--- src/rtl/integ_pkg.sv ---
// Shared integrator definitions: accumulator/counter widths and the
// window-result entry layout stored in the result FIFO.
package integ_pkg;

    localparam int unsigned SUM_W = 13;
    localparam int unsigned CNT_W = 5;

    typedef struct packed {
        logic [CNT_W-1:0] cnt;
        logic [SUM_W-1:0] sum;
    } entry_t;

    localparam int unsigned ENTRY_W = $bits(entry_t);

endpackage : integ_pkg

--- src/rtl/sync_fifo.sv ---
// Generic single-clock first-word-fall-through FIFO with level tracking.
// When empty, the read data holds the most recently popped entry.
module sync_fifo #(
    parameter int unsigned WIDTH = 18,
    parameter int unsigned DEPTH = 4,
    localparam int unsigned AW   = $clog2(DEPTH),
    localparam int unsigned LW   = AW + 1
) (
    input  logic             clock,
    input  logic             reset,
    input  logic             i_push,
    input  logic [WIDTH-1:0] i_wdata,
    input  logic             i_pop,
    output logic [WIDTH-1:0] o_rdata_c,
    output logic             o_full_c,
    output logic             o_empty_c,
    output logic [LW-1:0]    o_level
);

    logic [WIDTH-1:0] r_mem [DEPTH];
    logic [AW-1:0]    r_wr_ptr;
    logic [AW-1:0]    r_rd_ptr;
    logic [LW-1:0]    r_level;
    logic [AW-1:0]    w_last_ptr;
    logic             w_push;
    logic             w_pop;

    assign o_full_c   = (r_level == LW'(DEPTH));
    assign o_empty_c  = (r_level == '0);
    assign o_level    = r_level;
    assign w_pop      = i_pop & ~o_empty_c;
    // A pop in the same cycle frees a slot, so a full FIFO can still accept.
    assign w_push     = i_push & (~o_full_c | w_pop);
    assign w_last_ptr = r_rd_ptr - AW'(1);
    assign o_rdata_c  = o_empty_c ? r_mem[w_last_ptr] : r_mem[r_rd_ptr];

    always_ff @(posedge clock or negedge reset) begin
        if (!reset) begin
            for (int i = 0; i < int'(DEPTH); i++) begin
                r_mem[i] <= '0;
            end
            r_wr_ptr <= '0;
            r_rd_ptr <= '0;
            r_level  <= '0;
        end else begin
            if (w_push) begin
                r_mem[r_wr_ptr] <= i_wdata;
                r_wr_ptr        <= r_wr_ptr + AW'(1);
            end
            if (w_pop) begin
                r_rd_ptr <= r_rd_ptr + AW'(1);
            end
            case ({w_push, w_pop})
                2'b10:   r_level <= r_level + LW'(1);
                2'b01:   r_level <= r_level - LW'(1);
                default: r_level <= r_level;
            endcase
        end
    end

endmodule : sync_fifo

--- src/rtl/integrator_result_fifo.sv ---
// Captures each accumulation window's final sum and sample count and
// buffers them for a valid/ready consumer, flagging dropped windows.
module integrator_result_fifo
    import integ_pkg::*;
#(
    parameter int unsigned DEPTH = 4,
    localparam int unsigned LW   = $clog2(DEPTH) + 1
) (
    input  logic             clock,
    input  logic             reset,
    input  logic             acc_en,
    input  logic [SUM_W-1:0] acc_y,
    output logic             out_valid,
    input  logic             out_ready,
    output logic [SUM_W-1:0] out_sum,
    output logic [CNT_W-1:0] out_cnt,
    output logic [LW-1:0]    level,
    output logic             overflow,
    input  logic             clr_ovf
);

    logic               r_en_q;
    logic [CNT_W-1:0]   r_run_cnt;
    logic               r_overflow;
    logic               w_win_end;
    logic               w_pop;
    logic               w_full;
    logic               w_empty;
    logic               w_ovf_set;
    entry_t             w_wr_entry;
    entry_t             w_rd_entry;
    logic [ENTRY_W-1:0] w_rd_data;

    assign w_win_end  = r_en_q & ~acc_en;
    assign out_valid  = ~w_empty;
    assign w_pop      = out_valid & out_ready;
    assign w_ovf_set  = w_win_end & w_full & ~w_pop;
    assign w_wr_entry = '{cnt: r_run_cnt, sum: acc_y};
    assign w_rd_entry = entry_t'(w_rd_data);
    assign out_sum    = w_rd_entry.sum;
    assign out_cnt    = w_rd_entry.cnt;
    assign overflow   = r_overflow;

    // Window tracking: sample counter saturates, cleared at window end.
    always_ff @(posedge clock or negedge reset) begin
        if (!reset) begin
            r_en_q     <= 1'b0;
            r_run_cnt  <= '0;
            r_overflow <= 1'b0;
        end else begin
            r_en_q <= acc_en;
            if (acc_en) begin
                r_run_cnt <= (r_run_cnt == '1) ? r_run_cnt : r_run_cnt + CNT_W'(1);
            end else if (w_win_end) begin
                r_run_cnt <= '0;
            end
            if (w_ovf_set) begin
                r_overflow <= 1'b1;
            end else if (clr_ovf) begin
                r_overflow <= 1'b0;
            end
        end
    end

    sync_fifo #(
        .WIDTH (ENTRY_W),
        .DEPTH (DEPTH)
    ) u_fifo (
        .clock     (clock),
        .reset     (reset),
        .i_push    (w_win_end),
        .i_wdata   (w_wr_entry),
        .i_pop     (w_pop),
        .o_rdata_c (w_rd_data),
        .o_full_c  (w_full),
        .o_empty_c (w_empty),
        .o_level   (level)
    );

endmodule : integrator_result_fifo

--- config.mk ---
export PLATFORM = asap7
export DESIGN_NAME = integrator_result_fifo
export DESIGN_NICKNAME = d
export VERILOG_FILES = /design/src/rtl/integ_pkg.sv /design/src/rtl/sync_fifo.sv /design/src/rtl/integrator_result_fifo.sv
export SDC_FILE = /design/constraint.sdc
export NUM_CORES = 1
export LEC_CHECK = 0
export BUFFER_PORTS_ARGS = -buffer_cell BUFx2_ASAP7_75t_R
export CORE_MARGIN = 2.5
export CORE_UTILIZATION = 35
export CORNER = TC
export CTS_BUF_LIST = BUFx16f_ASAP7_75t_R
export DETAILED_ROUTE_END_ITERATION = 8
export SLEW_MARGIN = 0
export SYNTH_ARGS = -nofsm -noshare
export SYNTH_HDL_FRONTEND = slang
export SYNTH_SLANG_ARGS = --single-unit
--- constraint.sdc ---
# times in ps, capacitances in fF
create_clock -name clock -period 320 [get_ports clock]
set_input_delay 64 -clock clock [delete_from_list [all_inputs] [get_ports clock]]
set_output_delay 64 -clock clock [all_outputs]
set_load 0.5 [all_outputs]
# --- Word-level counts from Yosys, hierarchy flattened ---
# Cells that the tools add are included.
totals:
  output_inout_bits: 23
  ff_bits: 86
classes:
  bitwise_logic: 14
  muxes: 16
  n_lt_le_gt_ge: 4
  eq_ne: 5
  n_reduce_logical: 6
  n_addsub: 6
op_table:
  columns: ["operator", "n"]
  rows:
  - ["$mux 18", 6]
  - ["$bmux 18 s2", 2]
  - ["$bwmux 72", 1]
  - ["$demux 18 s2", 1]
  - ["$mux 5", 3]
  - ["$ge 3x3->1 const B", 3]
  - ["$not 2->3", 3]
  - ["$and 1x1->1", 6]
  - ["$pmux 3 s2", 1]
  - ["$reduce_bool 2->1", 3]
  - ["$add 5x1->5 const B", 1]
  - ["$eq 5x5->1 const B", 1]
  - ["$add 2x1->2 const B", 2]
  - ["$not 1->1", 4]
  - ["$add 3x1->3 const B", 1]
  - ["$eq 3x3->1 const B", 1]
  - ["$logic_not 3->1", 1]
  - ["$lt 3x1->1 const B", 1]
  - ["$sub 3x1->3 const B", 1]
  - ["$eq 2x1->1 const B", 1]
  - ["$eq 2x2->1 const B", 1]
  - ["$mux 1", 2]
  - ["$ne 2x2->1 const B", 1]
  - ["$reduce_and 2->1", 1]
  - ["other kinds (3)", 3]

# --- Logic depth before layout (Yosys ltp) ---
# Gate-level depths: netlist of run 1.
depth:
  ltp_word: 8
  mapped_depth: 8
  ltp_nobuf: 5

# --- Cells and area by module ---
# From an unflattened synthesis of run 1, not the netlist that was laid out.
unflattened:
  hier_cells: 585
  hier_area_um2: 78.353
by_module_without_submodules:
  columns: ["mod", "cells_each", "area_per_inst_um2", "instances"]
  rows:
  - ["sync_fifo", 548, 73.090, 1]
  - ["integrator_result_fifo", 37, 5.263, 1]

# --- Worst setup path before layout of run 1 ---
# No wires, ideal clock.
synth_path:
  path_kind: "flip-flop to output port"
  startpoint: "reg u_fifo.r_level[0] (netlist: u_fifo.o_level[0])"
  endpoint: "out out_cnt[0]"
  arrival_ps: 232.1
  path_stages_with_launch: 7
  path_slack_ps: 23.9
  cell_sequence: "DFFASRHQNx1 AND3x1 INVx1 BUFx2 BUFx2 OR3x1 OA21x2"
synth_via:
  elab_chain_len: 2
synth_rtl:
  columns: ["item", "line", "rtl"]
  rows:
  - ["from (decl)", "sync_fifo.sv:23", "logic [LW-1:0] r_level;"]
  - ["from (signal assigned)", "sync_fifo.sv:54", "2'b10: r_level <= r_level + LW'(1);"]
  - ["from (signal assigned)", "sync_fifo.sv:55", "2'b01: r_level <= r_level - LW'(1);"]
  - ["from (signal assigned)", "sync_fifo.sv:56", "default: r_level <= r_level;"]
  - ["$logic_not 3->1", "sync_fifo.sv:29", "assign o_empty_c = (r_level == '0);"]
  - ["$mux 18", "sync_fifo.sv:35", "assign o_rdata_c = o_empty_c ? r_mem[w_last_ptr] : r_mem[r_rd_ptr];"]
  - ["to (decl)", "integrator_result_fifo.sv:16", "output logic [CNT_W-1:0] out_cnt,"]
# Every way passes these cells.

# --- Worst setup path in the final report of run 1 ---
layout_path:
  startpoint: "reg u_fifo.r_rd_ptr[0]"
  endpoint: "out out_sum[12]"
layout_via:
  elab_chain_len: 6
  elab_cells_between_ends: 10
  cone_classes: "add/sub (1); mux (7); bitwise (2)"
layout_rtl:
  columns: ["item", "line", "rtl"]
  rows:
  - ["from (decl)", "sync_fifo.sv:22", "logic [AW-1:0] r_rd_ptr;"]
  - ["from (signal assigned)", "sync_fifo.sv:51", "r_rd_ptr <= r_rd_ptr + AW'(1);"]
  - ["$sub 2x1->2", "sync_fifo.sv:34", "assign w_last_ptr = r_rd_ptr - AW'(1);"]
  - ["$not 2->3 (implied by the code)", "sync_fifo.sv:35", null]
  - ["$bmux 18 s2", "sync_fifo.sv:35", null]
  - ["$mux 18 (implied by the code) (2 in a row)", "sync_fifo.sv:35", null]
  - ["$mux 18 (*)", "sync_fifo.sv:35", null]
  - ["to (decl)", "integrator_result_fifo.sv:15", "output logic [SUM_W-1:0] out_sum,"]
# Mark *: on every way between the ends. The rest lies on a longest branch, timed or not. The select of a mux whose other input is x is not followed.

==> results of run 1 <==
-- cell usage in the layout, fill, tap and decap left out, types with 31 or more instances in the layout --
cell and n:
INVx1 79, BUFx2 33, DFFASRHQNx1 86, AND3x1 38, NOR2x1 32, NAND2x1 60
TIEHIx1 86, OA211x2 53, OA21x2 31, AO21x1 69
-- per-stage QoR --
stage / total power (uW) / hold slack [ps] / std cells / worst slack [ps]
3_3_place_gp: 1900 / 56.58 / 817 / 11.50
6_report: 2342 / 22.93 / 842 / -29.90
2_1_floorplan: 1646 / 42.84 / 687 / 23.89
4_1_cts: 2303 / 21.14 / 839 / -33.84
3_5_place_dp: 1918 / 56.64 / 817 / 8.446
5_1_grt: 2440 / 21.05 / 842 / -40.34
-- registers in the layout (all words and copies together), names as in the netlist --
signal,cells
u_fifo.r_rd_ptr,2
overflow,1
u_fifo.o_level,3
u_fifo.r_wr_ptr,2
u_fifo.r_mem,72
r_en_q,1
r_run_cnt,5
-- power by group through the flow --
stage / Clock (uW) / Sequential, uW / Combinational [uW]
after floorplan: 0 / 639 / 1010
after global placement: 0 / 659 / 1240
after detailed placement: 0 / 662 / 1260
after CTS: 342 / 656 / 1310
after global routing: 349 / 666 / 1420
final: 336 / 656 / 1350
-- path summary, 6_finish.rpt --
kind / end / slack [ps]
worst max-delay path: out_sum[12] / -30
worst min-delay path: overflow$_DFFE_PN0P_ / 23
worst max register to register: u_fifo.r_mem[20]$_DFFE_PN0P_ / 31
worst min register to register: overflow$_DFFE_PN0P_ / 56
max in group asynchronous: u_fifo.r_rd_ptr[0]$_DFFE_PN0P_ / 190
min in group asynchronous: u_fifo.r_mem[60]$_DFFE_PN0P_ / 28
-- cells by family (layout without fill, tap and decap cells) --
kind of cell | count (synthesis) | in the layout | share of synthesized area (%)
compound gates | 192 | 192 | 25.67
xor+xnor | 4 | 4 | 0.8133
buf+inv | 129 | 176 | 10.44
flops | 86 | 86 | 41.33
other cells | 1 | 86 | 0.05545
simple gates | 190 | 190 | 21.68
-- timing repair --
action | in CTS | in global routing
gates cloned | 4 | 0
setup endpoints to repair | 18 | 18
resized for setup | 14 | 20
pin swaps | 1 | 6
setup buffers | 2 | 4
-- Yosys cell counts --
cell	number
NAND2x1	61
AOI21x1	9
INVx1	79
OA21x2	31
XNOR2x2	4
OAI21x1	1
BUFx2	34
OR2x4	1
OR2x6	1
AND5x1	2
AND3x1	38
AO21x1	69
BUFx12f	2
NOR2x1	32
AO221x1	6
OAI22x1	6
OR3x1	28
OR2x2	3
AND4x1	3
NAND2x2	3
BUFx3	4
AOI211x1	3
BUFx6f	9
OR4x1	2
AO21x2	14
OA211x2	53
DFFASRHQNx1	86
TIEHIx1	1
BUFx5	1
AND2x2	15
NOR2x2	1
-- cell type report --
type | count | area (sq um) | area share, %
multi-input cells | 386 | 38.05 | 40.85
flip-flops and latches | 86 | 32.60 | 35.00
repair buffers | 81 | 8.704 | 9.344
tie cells | 86 | 3.762 | 4.038
inverters | 79 | 3.485 | 3.741
well taps | 108 | 3.149 | 3.381
clock buffers | 9 | 2.887 | 3.099
clock inverters | 7 | 0.5103 | 0.5478
-- metal layers --
layer,vias to the layer above,routed length (um),part of all wire (%),GRT usage [%]
M6,0,0,0,0
M4,38,154,8.5,1.648
M3,314,881,49,10.78
M1,2195,-,-,-
M7,-,0,0,0
M2,3294,728,40,12.45
M5,0,46,2.5,1.444
-- worst register-to-register path, stage by stage (launching register included) --
cell         delay, ps
DFFASRHQNx1         59
BUFx3               28
NAND2x1             33
OA211x2             53
BUFx3               44
AND3x1              32
AO21x1              17
==> metrics.md, run 1 <==
| Metric | Value |
|---|---|
| Outcome | `finished, violations left` |
| Failing checks | `negative setup slack` |
| Top Ports | `41` |
| Number of global-route vias before repair | `5359` |
| Arr. time, crit path | `286 ps` |
| Final setup viols | `18` |
| Antenna Cells | `0` |
| Fin Clk Skew | `6.313 ps` |
| Root buffer cell | `BUFx16f` |
| IO buf count | `40` |
| Placed inst area | `87.49 sq um` |
| Util after Layout | `42.71%` |
| CTS Sinks | `86` |
| Share of the yosys chip area belonging to registers | `41.33%` |
| First-pass GRT wire length | `2807 um` |
| Cells after Synth | `602` |
| Crit. Startpoint | `u_fifo.r_rd_ptr[0]$_DFFE_PN0P_` |
| RSZ-0062 raised after global routing | `yes` |
| Top cell type's share of synthesized area | `41.33%` |
| Clk pwr share | `14.3%` |
| Setup TNS | `-470.9 ps` |
| Finished Cell Area | `93.15 sq um` |
| # hold bufs at CTS | `0` |
| Sw frac | `36.93%` |
| Starting Density | `36.17%` |
| Clock Latency Late Sink | `50 ps` |
| Final period utilization | `109.3%` |
| Worst hold path startpoint | `clr_ovf` |
| Antenna Nets Post-Route | `0` |
| Gate power share | `57.7%` |
| Setup ws final | `-29.90 ps` |
| Largest stage delay on the critical path | `58 ps` |
| Tightest Pin Transition | `105.1 ps` |
| Largest cells by area after synthesis | `DFFASRHQNx1, OA211x2, AO21x1, NAND2x1, INVx1` |
| Post-DP HPWL | `1242 um` |
| Final wirelength | `1811 um` |
| Total GRT Usage | `5.422%` |
| Seq cells post-synth | `86` |
| Largest net degree at the start of global routing | `45` |
| Critical Path RT | `256 ps` |
| Die W | `20.01 um` |
| Leak pwr | `0.06602 uW` |
| Hold WC Path Type | `primary input to flop` |
| Grt ovf | `0` |
| Max_cap viols | `0` |
| R2R depth | `6` |
| CTS Buf Count | `9` |
| Final slew viol count | `0` |
| Worst path cell trace | `BUFx6f -> BUFx12f -> BUFx6f -> NAND2x1 -> OA211x2 -> OR3x1 -> OA21x2 -> BUFx2` |
| Critical R2R Launch | `u_fifo.o_level[0]$_DFFE_PN0P_` |
| Critical Path End Type | `primary output` |
| WS Path Type | `flop to primary output` |
| Synth-to-Final Area Change | `18.10%` |
| CP most frequent cell | `BUFx6f` |
| DR pass1 iterations | `4` |
| Cell taking the most area after synthesis | `DFFASRHQNx1` |
| Layout cell share with drive strength beyond 1 | `30.52%` |
| TritonCTS clock tree | `built` |
| Rel. slew slack | `67.16%` |
| Post-Synthesis Cell Area | `78.88 sq um` |
| Sw Pwr | `865.1 uW` |
| CP Launch Type | `flop` |
| Initial DRC Count | `162` |
| DRC viols | `0` |
| Yosys cell types | `31` |
| Vias | `5841` |
| Buf/Inv on CP | `4` |
| Clk buf depth | `2` |
| DIE AREA | `400.5 sq um` |
| GP Congestion | `0.5433` |
| Via/cell ratio | `6.937` |
| Stages on worst setup path | `8` |
| Worst-path maximum fanout | `6` |
| Final hold violation count | `0` |
| Peak supply drop | `7.808 mV` |
| Synth warn | `1` |
| Core area | `218.1 sq um` |
| Syn_area_per_cell | `0.1310 sq um` |
| Final min period | `349.9 ps` |
| Nets | `747` |
| Std-Cell Rows | `54` |
| Htree depth | `3` |
| Slowest cell on the critical path | `DFFASRHQNx1` |
| Clk slew on worst S/H paths | `11 ps` |
| Family with the most delay on the worst path | `buffers and inverters` |
| P per Cell Area | `25140 nW/um^2` |
| Part of the power in registers | `28.0%` |
| Die H | `20.01 um` |
| WL/cell | `2.151 um` |
| Hold path depth | `2` |
| Fillers | `1115` |
| Fmax | `2858 MHz` |
| Power Internal | `1477 uW` |
Note: power is estimated with default switching activity, not from simulation.
==> run 2: changes to the inputs <==
--- a/config.mk
+++ b/config.mk
@@ -7,7 +7,7 @@
 export LEC_CHECK = 0
 export BUFFER_PORTS_ARGS = -buffer_cell BUFx2_ASAP7_75t_R
 export CORE_MARGIN = 2.5
-export CORE_UTILIZATION = 35
+export CORE_UTILIZATION = 25
 export CORNER = TC
 export CTS_BUF_LIST = BUFx16f_ASAP7_75t_R
 export DETAILED_ROUTE_END_ITERATION = 8
==> run 2 against run 1 <==
The run still ends with negative setup slack unresolved. Non-clock buffer count down 2. Sequential share of layout area up 0.055 points. Wire length up 2.1%. Setup slack better by 2.2 ps. Final cell count up 2.4%. Largest cell class unchanged. Largest power group unchanged. Highest routed layer unchanged.
==> metrics.md, run 2 (synthesis gave the netlist of run 1 again) <==
| Metric | Value |
|---|---|
| Util after Layout | `29.92% (-13 points)` |
| Clock Latency Late Sink | `49 ps (-2 ps)` |
| First-pass GRT wire length | `2850 um (+1.5%)` |
| Via/cell ratio | `6.850 (-1.2%)` |
| Nets | `745 (-0.27%)` |
| Antenna Cells | `0 (unchanged)` |
| CTS Buf Count | `9 (unchanged)` |
| Critical Path End Type | `primary output` |
| Setup ws final | `-27.67 ps (+2.237 ps)` |
| Global-route layer with the greatest usage | `M2` |
| M3 WL | `869 um (-1.4%)` |
| Vias | `5905 (+1.1%)` |
| Total GRT Usage | `4.316% (-1.1 points)` |
| M2 usage | `10.21% (-2.2 points)` |
| Tightest Pin Transition | `154.9 ps (+49.80 ps)` |
| Clk buf depth | `2 (unchanged)` |
| CTS Sinks | `86 (unchanged)` |
| IO buf count | `40 (unchanged)` |
| Worst path cell trace | `BUFx6f -> BUFx12f -> NAND2x1 -> OA211x2 -> OR3x1 -> OA21x2 -> BUFx2` |
| Synth-to-Final Area Change | `17.91%` |
| Max_cap viols | `0 (unchanged)` |
| TritonCTS clock tree | `built` |
| Core area | `310.8 sq um (+43%)` |
| Fillers | `1443 (+29%)` |
| CP Launch Type | `flop` |
| Arr. time, crit path | `284 ps (-2 ps)` |
| Die H | `22.76 um (+14%)` |
| DR pass1 iterations | `4 (unchanged)` |
| Htree depth | `3 (unchanged)` |
| Die W | `22.76 um (+14%)` |
| Top Ports | `41 (unchanged)` |
| Outcome | `finished, violations left` |
| Slowest cell on the critical path | `DFFASRHQNx1` |
| Placed inst area | `88.02 sq um (+0.60%)` |
| Peak supply drop | `6.587 mV (-16%)` |
| P per Cell Area | `24920 nW/um^2 (-0.90%)` |
| Largest stage delay on the critical path | `65 ps (+7 ps)` |
| Family with the most delay on the worst path | `buffers and inverters` |
| Buf/Inv on CP | `3 (-1)` |
| Std-Cell Rows | `65 (+20%)` |
| Fin Clk Skew | `3.634 ps (-2.679 ps)` |
| Final setup viols | `18 (unchanged)` |
| Number of global-route vias before repair | `5190 (-3.2%)` |
| Rel. slew slack | `51.60% (-16 points)` |
| Critical Path RT | `256 ps (about the same)` |
| Final period utilization | `108.6% (-0.70 points)` |
| Finished Cell Area | `93.01 sq um (-0.16%)` |
| Final min period | `347.7 ps (-2.237 ps)` |
| Antenna Nets Post-Route | `0 (unchanged)` |
| Largest net degree at the start of global routing | `37 (-18%)` |
| Final hold violation count | `0 (unchanged)` |
| # hold bufs at CTS | `0 (unchanged)` |
| Clk slew on worst S/H paths | `12 ps (about the same)` |
| Final wirelength | `1849 um (+2.1%)` |
| Post-DP HPWL | `1280 um (+3.1%)` |
| M4 wire length | `168 um (+9.1%)` |
| Largest Register | `u_fifo.r_mem` |
| WL/cell | `2.145 um (-0.27%)` |
| Layout cell share with drive strength beyond 1 | `30.46% (-0.053 points)` |
| M3 Track Usage GR | `8.302% (-2.5 points)` |
| Root buffer cell | `BUFx16f` |
| M4 Resource Use GR | `1.502% (-0.15 points)` |
| Fmax | `2876 MHz (+0.64%)` |
| DRC viols | `0 (unchanged)` |
| Pre-CTS WS | `-1.385 ps (-9.831 ps)` |
| Final slew viol count | `0 (unchanged)` |
| Largest register FFs | `72 (unchanged)` |
| Worst-path maximum fanout | `22 (+16)` |
| Failing checks | `negative setup slack` |
| Most frequent cells in the layout | `DFFASRHQNx1, TIEHIx1, INVx1` |
| Grt ovf | `0 (unchanged)` |
| GP Congestion | `0.5307 (-2.3%)` |
| Hold WC Path Type | `primary input to flop` |
| Initial DRC Count | `143 (-12%)` |
| Wl on M2 | `765 um (+5.1%)` |
| RSZ-0062 raised after global routing | `yes` |
| DIE AREA | `518.1 sq um (+29%)` |
| Starting Density | `25.38% (-11 points)` |
| Leak pwr | `0.06444 uW (-2.4%)` |
| WS Path Type | `flop to primary output` |
## run 2: cell types whose count changed in the layout (fill, tap and decap cells not counted), sizes merged
| cell | before | now |
|---|---|---|
| BUF | 90 | 88 |
## run 2: routing by layer
metal  share of wire, %  vias to the layer above
M1                    -                     2191
M2                   41                     3367
M3                   47                      316
M4                  9.1                       31
M5                  2.5                        0
M6                    0                        0
M7                    0                        -
## run 2: final cells by class
type | instances | area (sq um) | share of cell area, %
Clock inverter | 7 | 0.6124 | 0.6584
Sequential cell | 86 | 32.60 | 35.05
Tap cell | 130 | 3.791 | 4.076
Timing Repair Buffer | 79 | 7.829 | 8.418
Inverter | 79 | 3.470 | 3.731
Tie cell | 86 | 3.762 | 4.045
Multi-Input combinational cell | 386 | 38.05 | 40.92
Clock buffer | 9 | 2.887 | 3.104
## run 2: power by group
part	switching, uW	internal (uW)	leakage [uW]
Combinational	593	721	0.0443
Clock	145	204	0.00532
Sequential	133	522	0.0148
Total	871	1450	0.0644
## run 2: repair_timing
item | CTS | global route
pin swaps | 0 | 0
setup buffers | 3 | 0
gates cloned | 2 | 0
setup endpoints to repair | 18 | 18
endpoints found under the hold margin | 0 | 0
resized for setup | 16 | 3
## run 2: path summary, 6_finish.rpt
kind                                                     start  slack (ps)                            to  cells past startpoint
worst max-delay path            u_fifo.r_rd_ptr[0]$_DFFE_PN0P_         -28                   out_sum[11]                      7
worst min-delay path                                   clr_ovf          24          overflow$_DFFE_PN0P_                      2
worst max register to register   u_fifo.o_level[0]$_DFFE_PN0P_          25  u_fifo.r_mem[19]$_DFFE_PN0P_                      6
worst min register to register            overflow$_DFFE_PN0P_          58          overflow$_DFFE_PN0P_                      1
max in group asynchronous                                reset         184  u_fifo.r_mem[25]$_DFFE_PN0P_                      2
min in group asynchronous                                reset          33   u_fifo.r_mem[2]$_DFFE_PN0P_                      1
## run 2: metrics by stage
| step | hold WS, ps | setup TNS (ps) | power, uW | std cells |
|---|---|---|---|---|
| finish | 24.18 | -423.8 | 2318 | 862 |
| CTS | 22.25 | -451.6 | 2329 | 862 |
| global route | 22.06 | -603.0 | 2416 | 862 |
| global placement | 57.44 | 0 | 1917 | 841 |
| detailed placement | 58.07 | -1.385 | 1923 | 841 |
| floorplan | 42.84 | 0 | 1646 | 687 |
## run 2: worst reg2reg max path, delay by kind of cell (launching register included)
kind                   cells  stage delay (ps)
AOI/OAI and AO/OA          2               83
buffers and inverters      2               68
DFF                        1               61
and+or+nand+nor            2               63
==> run 3: changes to the inputs <==
--- a/config.mk
+++ b/config.mk
@@ -6,11 +6,15 @@
 export NUM_CORES = 1
 export LEC_CHECK = 0
 export BUFFER_PORTS_ARGS = -buffer_cell BUFx2_ASAP7_75t_R
+export CELL_PAD_IN_SITES_DETAIL_PLACEMENT = 1
+export CELL_PAD_IN_SITES_GLOBAL_PLACEMENT = 1
 export CORE_MARGIN = 2.5
 export CORE_UTILIZATION = 25
 export CORNER = TC
 export CTS_BUF_LIST = BUFx16f_ASAP7_75t_R
 export DETAILED_ROUTE_END_ITERATION = 8
+export PLACE_DENSITY_LB_ADDON = 0.1
+export SKIP_LAST_GASP = 1
 export SLEW_MARGIN = 0
 export SYNTH_ARGS = -nofsm -noshare
 export SYNTH_HDL_FRONTEND = slang
==> run 3 against run 2 <==
The run still ends with negative setup slack unresolved. Global-route usage up 0.84 points. Via count down 0.95%. Clock-buffer cell count unchanged. Wire length up 19%. Fmax down 1.0%. Hold slack worse by 2.8 ps. Final cell count up 0.46%.
==> metrics.md, run 3 (synthesis gave the netlist of run 1 again) <==
| Metric | Value |
|---|---|
| Most frequent cells in the layout | `DFFASRHQNx1, TIEHIx1, INVx1` |
| Util after Layout | `30.11% (+0.19 points)` |
| IO buf count | `40 (unchanged)` |
| Die H | `22.76 um (unchanged)` |
| Antenna Nets Post-Route | `0 (unchanged)` |
| Hold path depth | `2 (unchanged)` |
| Setup ws final | `-31.33 ps (-3.668 ps)` |
| WS Path Type | `flop to primary output` |
| CTS Buf Count | `9 (unchanged)` |
| Initial DRC Count | `162 (+13%)` |
| Rel. slew slack | `56.69% (+5.1 points)` |
| R2R depth | `5 (-1)` |
| Largest net degree at the start of global routing | `41 (+11%)` |
| Final wirelength | `2194 um (+19%)` |
| Final min period | `351.3 ps (+3.668 ps)` |
| Core area | `310.8 sq um (unchanged)` |
| Via/cell ratio | `6.754 (-1.4%)` |
| Htree depth | `3 (unchanged)` |
| Vias | `5849 (-0.95%)` |
| Synth-to-Final Area Change | `18.67%` |
| Clk slew on worst S/H paths | `12 ps (about the same)` |
| Layout cell share with drive strength beyond 1 | `30.57% (+0.11 points)` |
| Tightest Pin Transition | `138.6 ps (-16.29 ps)` |
| Pre-CTS WS | `-0.7095 ps (+0.6754 ps)` |
| Clk buf depth | `2 (unchanged)` |
| Fin Clk Skew | `4.651 ps (+1.017 ps)` |
| CP Launch Type | `flop` |
| Hold WC Path Type | `primary input to flop` |
| Min Hold Slack | `21.36 ps (-2.820 ps)` |
| RSZ-0062 raised after global routing | `yes` |
| P per Cell Area | `24970 nW/um^2 (+0.20%)` |
| TritonCTS clock tree | `built` |
| Antenna Cells | `0 (unchanged)` |
| Final slew viol count | `0 (unchanged)` |
| Failing checks | `negative setup slack` |
| Critical Path RT | `256 ps (about the same)` |
| Largest Register | `u_fifo.r_mem` |
| Final hold violation count | `0 (unchanged)` |
| Std-Cell Rows | `65 (unchanged)` |
| Nets | `749 (+0.54%)` |
| GP Congestion | `0.5345 (+0.72%)` |
| Final period utilization | `109.8% (+1.1 points)` |
| Worst-path maximum fanout | `7 (-68%)` |
| Arr. time, crit path | `287 ps (+4 ps)` |
| Clock Latency Late Sink | `51 ps (+2 ps)` |
| Critical Path End Type | `primary output` |
| Fillers | `1726 (+20%)` |
| WHS Endpoint | `overflow$_DFFE_PN0P_` |
| Root buffer cell | `BUFx16f` |
| Sequential cell area | `32.60 sq um (unchanged)` |
| First-pass GRT wire length | `3264 um (+15%)` |
| CTS Sinks | `86 (unchanged)` |
| Leak pwr | `0.06567 uW (+1.9%)` |
| Starting Density | `25.38% (unchanged)` |
| Final setup viols | `18 (unchanged)` |
| Grt ovf | `0 (unchanged)` |
| Setup TNS | `-484.1 ps (-60.27 ps)` |
| Top Ports | `41 (unchanged)` |
| Die W | `22.76 um (unchanged)` |
| Total GRT Usage | `5.153% (+0.84 points)` |
| Worst reg2reg endpoint | `u_fifo.r_mem[29]$_DFFE_PN0P_` |
| Reg2reg setup slack | `29 ps (+3 ps)` |
| Worst hold path startpoint | `clr_ovf` |
| Outcome | `finished, violations left` |
| WL/cell | `2.533 um (+18%)` |
| Critical R2R Launch | `u_fifo.o_level[2]$_DFFE_PN0P_` |
| DRC viols | `0 (unchanged)` |
| Max_cap viols | `0 (unchanged)` |
| Number of global-route vias before repair | `5605 (+8.0%)` |
| Fmax | `2846 MHz (-1.0%)` |
| Area occupied by multi-input gates | `38.05 sq um (unchanged)` |
| DR pass1 iterations | `4 (unchanged)` |
| Largest register FFs | `72 (unchanged)` |
| Post-DP HPWL | `1496 um (+17%)` |
| DIE AREA | `518.1 sq um (unchanged)` |
| Peak supply drop | `5.529 mV (-16%)` |
-- run 3: cell count changes in the layout (fill, tap and decap cells not counted) --
cell,change
BUFx10,+1
BUFx12f,-1
BUFx16f,+1
BUFx3,-2
BUFx4f,+1
BUFx6f,+4
INVx1,+2
INVx2,+2
INVx3,-1
INVx5,-2
INVx6,-1
-- run 3: layout make-up --
cell class | count | area share (%)
Clock inverter | 7 | 0.4517
Clock buffer | 9 | 3.084
Tie cell | 86 | 4.019
Timing Repair Buffer | 83 | 9.206
Multi-Input combinational cell | 386 | 40.65
Inverter | 79 | 3.707
Tap cell | 130 | 4.050
Sequential cell | 86 | 34.83
-- run 3: worst max-delay path, cell delays in order, from the launching register on --
cell	delay [ps]
DFFASRHQNx1	57
BUFx6f	25
BUFx12f	21
BUFx12f	21
NAND2x1	8
OA211x2	35
OR3x1	29
OA21x2	17
BUFx2	19
-- run 3: report_power, final --
part | switching (uW) | internal (uW)
Sequential | 128 | 522
Clock | 142 | 199
Combinational | 612 | 735
Total | 882 | 1450
-- run 3: layer usage --
layer | routed length, um | GRT usage [%] | vias up
M5 | 38 | 0.9650 | 0
M6 | 0 | 0 | 0
M7 | 0 | 0 | -
M3 | 1060 | 10.44 | 181
M1 | - | - | 2199
M4 | 110 | 1.374 | 36
M2 | 984 | 12.09 | 3433
-- run 3: how the worst max path moves through the flow --
stage,startpoint,endpoint,slack (ps),cells after the start
global route,u_fifo.r_rd_ptr[0]$_DFFE_PN0P_,out_sum[2],-39,8
detailed placement,u_fifo.r_rd_ptr[1]$_DFFE_PN0P_,out_sum[3],-0.7,6
global placement,u_fifo.r_rd_ptr[1]$_DFFE_PN0P_,out_sum[2],5,6
CTS,u_fifo.r_rd_ptr[0]$_DFFE_PN0P_,out_sum[3],-32,8
finish,u_fifo.r_rd_ptr[0]$_DFFE_PN0P_,out_sum[3],-31,8
floorplan,u_fifo.o_level[0]$_DFFE_PN0P_,out_cnt[0],24,6
-- run 3: timing repair --
action                     CTS  global route
setup endpoints to repair   18            18
cloned                       2             1
resized for setup           17             5
hold buffers                 0             0
setup buffers                3             0
pin swaps                    4             3
-- run 3: stage by stage --
stage | cell area (sq um) | power (uW) | std cells
after detailed placement | 88.65 | 1956 | 844
final | 93.60 | 2337 | 866
after floorplan | 82.60 | 1646 | 687
after global placement | 88.65 | 1947 | 844
after CTS | 93.36 | 2359 | 865
after global routing | 93.60 | 2450 | 866
